[config.mk]
export PLATFORM = asap7
export DESIGN_NAME = clk_div_detect
export DESIGN_NICKNAME = d
export VERILOG_FILES = /design/src/rtl/clk_div_detect.sv
export SDC_FILE = /design/constraint.sdc
export NUM_CORES = 1
export LEC_CHECK = 0
export ABC_AREA = 1
export BUFFER_PORTS_ARGS = -buffer_cell BUFx4_ASAP7_75t_R
export CAP_MARGIN = 20
export CORE_UTILIZATION = 50
export CORNER = BC
export DETAILED_ROUTE_END_ITERATION = 10
export GPL_TIMING_DRIVEN = 0
export PLACE_DENSITY = 0.7
export SYNTH_ARGS = -nofsm -noshare
export SYNTH_HDL_FRONTEND = slang
export SYNTH_SLANG_ARGS = --single-unit
[constraint.sdc]
# times in ps, capacitances in fF
create_clock -name clk_in -period 318 [get_ports clk_in]
set_input_delay 95.4 -clock clk_in [delete_from_list [all_inputs] [get_ports clk_in]]
set_output_delay 95.4 -clock clk_in [all_outputs]
set_load 2 [all_outputs]
[src/rtl/clk_div_detect.sv]
// Measures half-periods of an asynchronous divided clock, tracks lock to the
// nominal rate and reports edges, lock state and loss-of-lock events.
module clk_div_detect #(
    parameter int HALF_PERIOD = 64,
    parameter int TOL         = 4,
    parameter int LOCK_COUNT  = 4,
    parameter int CNT_W       = 8
) (
    input  logic             clk_in,
    input  logic             rst_n_in,
    input  logic             sig_in,
    output logic             edge_out,
    output logic             rise_out,
    output logic             locked_out,
    output logic             error_out,
    output logic [CNT_W-1:0] half_period_out
);

    localparam int GW = $clog2(LOCK_COUNT + 1);
    localparam logic [CNT_W-1:0] LOW_LIM  = CNT_W'(HALF_PERIOD - TOL);
    localparam logic [CNT_W-1:0] HIGH_LIM = CNT_W'(HALF_PERIOD + TOL);
    localparam logic [CNT_W-1:0] TMO_LIM  = CNT_W'(HALF_PERIOD + TOL + 1);
    localparam logic [CNT_W-1:0] CNT_MAX  = {CNT_W{1'b1}};
    localparam logic [GW-1:0]    LAST_GOOD = GW'(LOCK_COUNT - 1);

    typedef enum logic [1:0] {
        IDLE,
        TRACK,
        LOCKED
    } state_t;

    state_t          state, next_state;
    logic [GW-1:0]   good_cnt, next_good_cnt;
    logic [CNT_W-1:0] cnt;
    logic            s1, s2, s3;
    logic            trans, rising, good, timeout;

    // cnt holds the elapsed cycles including the current one, so on a
    // transition it already equals the measured half-period.
    always_comb begin
        trans         = s2 ^ s3;
        rising        = s2 & ~s3;
        good          = trans && (cnt >= LOW_LIM) && (cnt <= HIGH_LIM);
        timeout       = !trans && (cnt >= TMO_LIM);
        next_state    = state;
        next_good_cnt = good_cnt;
        case (state)
            IDLE: begin
                if (trans) begin
                    next_state    = TRACK;
                    next_good_cnt = '0;
                end
            end
            TRACK: begin
                if (trans) begin
                    if (good) begin
                        if (good_cnt == LAST_GOOD) begin
                            next_state    = LOCKED;
                            next_good_cnt = '0;
                        end else begin
                            next_good_cnt = good_cnt + 1'b1;
                        end
                    end else begin
                        next_good_cnt = '0;
                    end
                end else if (timeout) begin
                    next_state    = IDLE;
                    next_good_cnt = '0;
                end
            end
            LOCKED: begin
                if (trans && !good) begin
                    next_state    = TRACK;
                    next_good_cnt = '0;
                end else if (timeout) begin
                    next_state    = IDLE;
                    next_good_cnt = '0;
                end
            end
            default: begin
                next_state    = IDLE;
                next_good_cnt = '0;
            end
        endcase
    end

    always_ff @(posedge clk_in) begin
        if (!rst_n_in) begin
            s1              <= 1'b0;
            s2              <= 1'b0;
            s3              <= 1'b0;
            edge_out        <= 1'b0;
            rise_out        <= 1'b0;
            locked_out      <= 1'b0;
            error_out       <= 1'b0;
            half_period_out <= '0;
            cnt             <= '0;
            good_cnt        <= '0;
            state           <= IDLE;
        end else begin
            s1         <= sig_in;
            s2         <= s1;
            s3         <= s2;
            edge_out   <= trans;
            rise_out   <= rising;
            locked_out <= (next_state == LOCKED);
            error_out  <= (state == LOCKED) && (next_state != LOCKED);
            state      <= next_state;
            good_cnt   <= next_good_cnt;
            // The reference edge taken in IDLE is not a measurement.
            if (trans) begin
                cnt <= CNT_W'(1);
                if (state != IDLE) begin
                    half_period_out <= cnt;
                end
            end else if (cnt != CNT_MAX) begin
                cnt <= cnt + 1'b1;
            end
        end
    end

endmodule

==> results.py, run 1 <==
metrics = {
    "grt": {
        "grt_pass1_vias": 1111,
        "grt_pass1_wl_um": 452,
        "overflow": 0,
        "grt_util_all_layers_pct": 5.25,
        "grt_max_degree": 17,
    },
    "timing": {
        "hold_slack_ps": 35.2,
        "finalHoldViolCount": 0,
        "final-max-slew-violation-count": 0,
        "rsz0062_at_grt": "no",
        "finalSetupTns_ps": 0,
        "fin_crit_ps": 225,
        "slew_headroom_pct": 84.9,
        "setup_viol": 0,
        "fin_skew_ps": 4.60,
        "tightest_slew_ps": 48.3,
        "fin_crit_sh_pct": 70.7,
        "max_freq_mhz": 4450,
    },
    "clocking": {
        "cts_resized": 0,
        "clock_sinks": 27,
        "post-cts-setup-buffer-count": 0,
        "cts_max_path_buffers": 2,
        "path_clk_slew_ps": 36,
        "cts_tree": "built",
        "numCtsBuffers": 3,
        "htree_levels": 1,
        "ctsHoldBuffers": 0,
        "insertion_delay_ps": 39,
        "cts-root-buf": "BUFx2",
    },
    "drt": {
        "route.m4.wl_um": 14,
        "viasPerCell": 5.43,
        "totalWireLength_um": 248,
        "drt-initial-drc-count": 8,
        "firstDrtPassIters": 2,
        "drt-m2-wl_um": 111,
        "dr_wl_m3_um": 116,
        "avgRoutedWirePerCell_um": 1.20,
        "antenna_left": 0,
        "vias": 1124,
        "drc": 0,
    },
    "pwr": {
        "leakage_nw": 14.3,
        "cellPowerDensity_mw_per_mm2": 11700,
        "irDropWorstVdd_mv": 3.40,
    },
    "synthesis": {
        "synth_top_area_cell": "DFFHQNx1",
        "yosysTopAreaCellShare_pct": 42.0,
        "synth.cell_area_sq_um": 18.7,
        "postSynthCellCount": 145,
        "synthTopCellsByArea": "DFFHQNx1 42%, NAND2x1 9.8%, AOI21x1 7.5%",
        "synth_seq_cells": 27,
        "synth_nets": 148,
        "ys_seq_area_share_pct": 42.0,
        "syn_avg_cell_area_sq_um": 0.129,
        "yosysWarnings": 1,
        "synth_cell_types": 20,
        "synthArstFlopShare_pct": 0,
        "synth_ff_type": "DFFHQNx1",
    },
    "floorplanning": {
        "dieHeight_um": 8.12,
        "die-area_sq_um": 66.0,
        "design.core.area_sq_um": 35.9,
        "ios": 15,
        "initial_utilization_pct": 52.2,
        "row_count": 22,
        "die_w_um": 8.12,
    },
    "min_path": {
        "hold_start": "s1$_SDFF_PN0_",
        "min_to": "s2$_SDFF_PN0_",
        "min_path_type": "reg -> reg",
        "min_path_cells": 1,
    },
    "critical_path": {
        "slowest_delay_ps": 51,
        "r2r_end": "error_out$_SDFF_PN0_",
        "cp-end-kind": "output port",
        "cp.required_ps": 223,
        "path_cells": "INVx1 -> BUFx4",
        "path_max_fanout": 4,
        "arrival_ps": 129,
        "r2r_cells": 7,
        "r2r-start": "cnt[7]$_SDFFE_PP0P_",
        "critical_path_class": "reg -> out",
        "cp_slowest_cell": "DFFHQNx1",
        "critPathLaunchType": "register",
        "rrSetupSlack_ps": 141,
    },
    "place": {
        "place_area_sq_um": 21.4,
        "dp_hpwl_um": 205,
        "numPortBuffers": 14,
        "place.gp.congestion": 0.478,
    },
    "finish": {
        "diodes": 0,
        "multi_input_area_sq_um": 9.37,
        "postLayoutCellArea_sq_um": 22.1,
        "layout_commonest_cell": "DFFHQNx1",
        "fillerInstances": 210,
        "drive_gt1_share_pct": 31.9,
        "layout.area.seq_sq_um": 7.87,
        "area_growth_pct": 18.0,
        "nets": 167,
        "final_cell_mix": "27 x DFFHQNx1, 23 x INVx1, 21 x NAND2x1",
    },
    "outcome": {
        "status": "complete, no violations",
    },
    "run": {
        "max-cap-violations": 0,
    },
}
## cell usage after synthesis, types with 2 or more instances
library cell	count
NAND3x1	2
DFFHQNx1	27
OA21x2	3
OA211x2	8
AO21x1	4
INVx1	23
AND3x1	5
AND2x4	2
NOR2x1	13
NAND2x1	21
OAI21x1	4
AND2x2	8
XOR2x2	3
BUFx6f	2
INVx2	2
NOR2x2	2
AOI21x1	12
XNOR2x2	2
## cell type report
cell class	instances	share of cell area (%)
multi-input cells	90	42.4
inverters	25	5.08
clock buffers	4	2.97
well taps	44	5.80
plain buffers	3	1.65
flip-flops and latches	27	35.6
repair buffers	14	6.46
## metal layers
metal / GRT usage, % / part of all wire (%)
M7: 0 / 0
M6: 0 / 0
M5: 1.57 / 2.4
M4: 2.31 / 5.6
M3: 10.2 / 47
M2: 11.6 / 45
## critical path, delay by kind of cell (launching register included)
kind     cells  cell delay, ps
flops        1              51
buf+inv      2              41
## sequential cells by signal, indices dropped and copies added, names as in the netlist
register / flops
rise_out: 1
cnt: 8
locked_out: 1
s1: 1
good_cnt: 3
edge_out: 1
half_period_out: 8
s3: 1
state: 1
error_out: 1
s2: 1
## per-stage QoR
step / cells / total power (W) / setup slack, ps / util (%)
final: 207 / 0.000258 / 93.1 / 61.5
after floorplan: 145 / 0.000163 / 152 / -
after global routing: 207 / 0.000264 / 87.9 / 61.5
after CTS: 207 / 0.000260 / 92.9 / 61.5
after global placement: 203 / 0.000168 / 130 / 59.7
after detailed placement: 203 / 0.000168 / 129 / 59.7
## power by group
group | switching, W | internal, W | total (W)
Clock | 0.0000401 | 0.0000550 | 0.0000950
Sequential | 0.00000339 | 0.000132 | 0.000136
Combinational | 0.0000149 | 0.0000125 | 0.0000274
Total | 0.0000584 | 0.000200 | 0.000258
## cells by family after synthesis
kind of cell,count (synthesis),synth area share [%]
XOR/XNOR,5,4.28
buffers and inverters,28,7.94
flip-flops,27,42.0
AO/OA/AOI/OAI,32,19.0
AND/OR/NAND/NOR,53,26.8
## how the worst max path moves through the flow
| stage | start | to |
|---|---|---|
| 2_1_floorplan | cnt[7]$_SDFFE_PP0P_ | locked_out$_SDFF_PN0_ |
| 3_3_place_gp | rst_n_in | cnt[6]$_SDFFE_PP0P_ |
| 3_5_place_dp | rst_n_in | cnt[6]$_SDFFE_PP0P_ |
| 4_1_cts | locked_out$_SDFF_PN0_ | locked_out |
| 5_1_grt | locked_out$_SDFF_PN0_ | locked_out |
| 6_report | locked_out$_SDFF_PN0_ | locked_out |
Note: power is estimated with default switching activity, not from simulation.
==> run 2, diff against run 1 <==
--- a/config.mk
+++ b/config.mk
@@ -12,7 +12,7 @@
 export CORNER = BC
 export DETAILED_ROUTE_END_ITERATION = 10
 export GPL_TIMING_DRIVEN = 0
-export PLACE_DENSITY = 0.7
+export PLACE_DENSITY = 0.73
 export SYNTH_ARGS = -nofsm -noshare
 export SYNTH_HDL_FRONTEND = slang
 export SYNTH_SLANG_ARGS = --single-unit
==> constraint.sdc (replaced) <==
# times in ps, capacitances in fF
create_clock -name clk_in -period 204 [get_ports clk_in]
set_input_delay 61.2 -clock clk_in [delete_from_list [all_inputs] [get_ports clk_in]]
set_output_delay 61.2 -clock clk_in [all_outputs]
set_load 2 [all_outputs]
==> results.py, run 2 (synthesized netlist as in run 1, its figures left out) <==
metrics = {
    "clocking": {
        "post-cts-setup-buffer-count": 0,
        "cts-root-buf": "BUFx2",
        "cts_tree": "built",
        "htree_levels": 1,
        "cts_resized": 0,
        "clock_sinks": 27,
        "cts_max_path_buffers": 2,
        "numCtsBuffers": 3,
        "insertion_delay_ps": 39,
        "path_clk_slew_ps": 36,
        "ctsHoldBuffers": 0,
    },
    "critical_path": {
        "r2r-start": "cnt[7]$_SDFFE_PP0P_",
        "r2r_cells": 7,
        "path_max_fanout": 4,
        "slowest_delay_ps": 51,
        "r2r_end": "error_out$_SDFF_PN0_",
        "critPathLaunchType": "register",
        "critical_path_class": "reg -> out",
        "cp_slowest_cell": "DFFHQNx1",
        "path_cells": "INVx1 -> BUFx4",
        "crit_family": "flip-flops",
        "arrival_ps": 131,
        "path_buf_inv": 2,
        "cp.required_ps": 143,
        "cp-end-kind": "output port",
        "rrSetupSlack_ps": 29,
    },
    "pwr": {
        "clkPwrFrac_pct": 37.2,
        "p_switching_w": 0.0000941,
        "leakage_nw": 14.3,
        "p_sw_share_pct": 23.2,
        "irDropWorstVdd_mv": 5.81,
        "comb_power_share_pct": 10.6,
        "cellPowerDensity_mw_per_mm2": 18400,
        "p_seq_share_pct": 52.2,
        "p_int_w": 0.000312,
    },
    "place": {
        "place_area_sq_um": 21.4,
        "numPortBuffers": 14,
        "dp_hpwl_um": 213,
        "place.gp.congestion": 0.480,
    },
    "floorplanning": {
        "dieHeight_um": 8.12,
        "die_w_um": 8.12,
        "die-area_sq_um": 66.0,
        "design.core.area_sq_um": 35.9,
        "ios": 15,
        "row_count": 22,
        "initial_utilization_pct": 52.2,
    },
    "timing": {
        "finalHoldViolCount": 0,
        "finalSetupTns_ps": 0,
        "rsz0062_at_grt": "no",
        "setup_viol": 0,
        "fin_crit_ps": 192,
        "tightest_slew_ps": 51.4,
        "slew_headroom_pct": 83.9,
        "final-max-slew-violation-count": 0,
        "fin_crit_sh_pct": 94.0,
        "fin_skew_ps": 3.36,
        "max_freq_mhz": 5220,
    },
    "drt": {
        "dr_wl_m3_um": 126,
        "viasPerCell": 5.42,
        "antenna_left": 0,
        "drc": 0,
        "vias": 1122,
        "route.m4.wl_um": 13,
        "totalWireLength_um": 262,
        "drt-m2-wl_um": 113,
        "drt-initial-drc-count": 16,
        "highest_layer": "M5",
        "avgRoutedWirePerCell_um": 1.27,
        "firstDrtPassIters": 2,
    },
    "grt": {
        "grt_pass1_vias": 1110,
        "grt_pass1_wl_um": 463,
        "grt_util_all_layers_pct": 5.41,
        "overflow": 0,
        "grt_max_degree": 17,
    },
    "min_path": {
        "hold_start": "s1$_SDFF_PN0_",
        "min_path_type": "reg -> reg",
        "min_to": "s2$_SDFF_PN0_",
        "min_path_cells": 1,
    },
    "finish": {
        "reg_top3": "cnt x8, half_period_out x8, good_cnt x3",
        "final_cell_mix": "27 x DFFHQNx1, 23 x INVx1, 21 x NAND2x1",
        "nets": 167,
        "area_growth_pct": 18.0,
        "drive_gt1_share_pct": 31.9,
        "postLayoutCellArea_sq_um": 22.1,
        "fin_util_pct": 61.5,
        "layout_commonest_cell": "DFFHQNx1",
        "diodes": 0,
    },
    "outcome": {
        "status": "complete, no violations",
    },
    "run": {
        "max-cap-violations": 0,
    },
}
## run 2: power groups by stage
stage / Combinational, W / Sequential (W) / Clock (W)
after floorplan: 0.0000350 / 0.000219 / 0
after global placement: 0.0000427 / 0.000219 / 0
after detailed placement: 0.0000432 / 0.000219 / 0
after CTS: 0.0000433 / 0.000212 / 0.000152
after global routing: 0.0000449 / 0.000212 / 0.000157
final: 0.0000429 / 0.000212 / 0.000151
## run 2: final cells by class
class | instances | area [sq um]
Clock buffer | 4 | 0.656
Fill cell | 198 | 13.8
Sequential cell | 27 | 7.87
Timing Repair Buffer | 14 | 1.43
Buffer | 3 | 0.365
Multi-Input combinational cell | 90 | 9.37
Inverter | 25 | 1.12
Tap cell | 44 | 1.28
## run 2: through the flow
stage	worst slack [ps]	power, W	hold WS, ps	std cells
finish	12.3	0.000406	35.4	207
CTS	11.4	0.000407	35.4	207
detailed placement	30.5	0.000263	33.7	203
global placement	30.9	0.000262	33.1	203
global route	6.20	0.000414	34.0	207
floorplan	38.3	0.000254	32.8	145
## run 2: how the worst max path moves through the flow
stage	slack (ps)	endpoint	from	cells past startpoint
final	12	locked_out	locked_out$_SDFF_PN0_	2
after global routing	6	locked_out	locked_out$_SDFF_PN0_	2
after CTS	11	locked_out	locked_out$_SDFF_PN0_	2
after detailed placement	31	locked_out$_SDFF_PN0_	cnt[7]$_SDFFE_PP0P_	6
after global placement	31	locked_out$_SDFF_PN0_	cnt[7]$_SDFFE_PP0P_	6
after floorplan	38	locked_out$_SDFF_PN0_	cnt[7]$_SDFFE_PP0P_	6
## run 2: layer usage
metal | vias to the layer above | GRT usage [%]
M7 | - | 0
M6 | 0 | 0
M5 | 0 | 2.03
M4 | 12 | 1.75
M3 | 37 | 10.2
M2 | 584 | 12.5
M1 | 489 | -
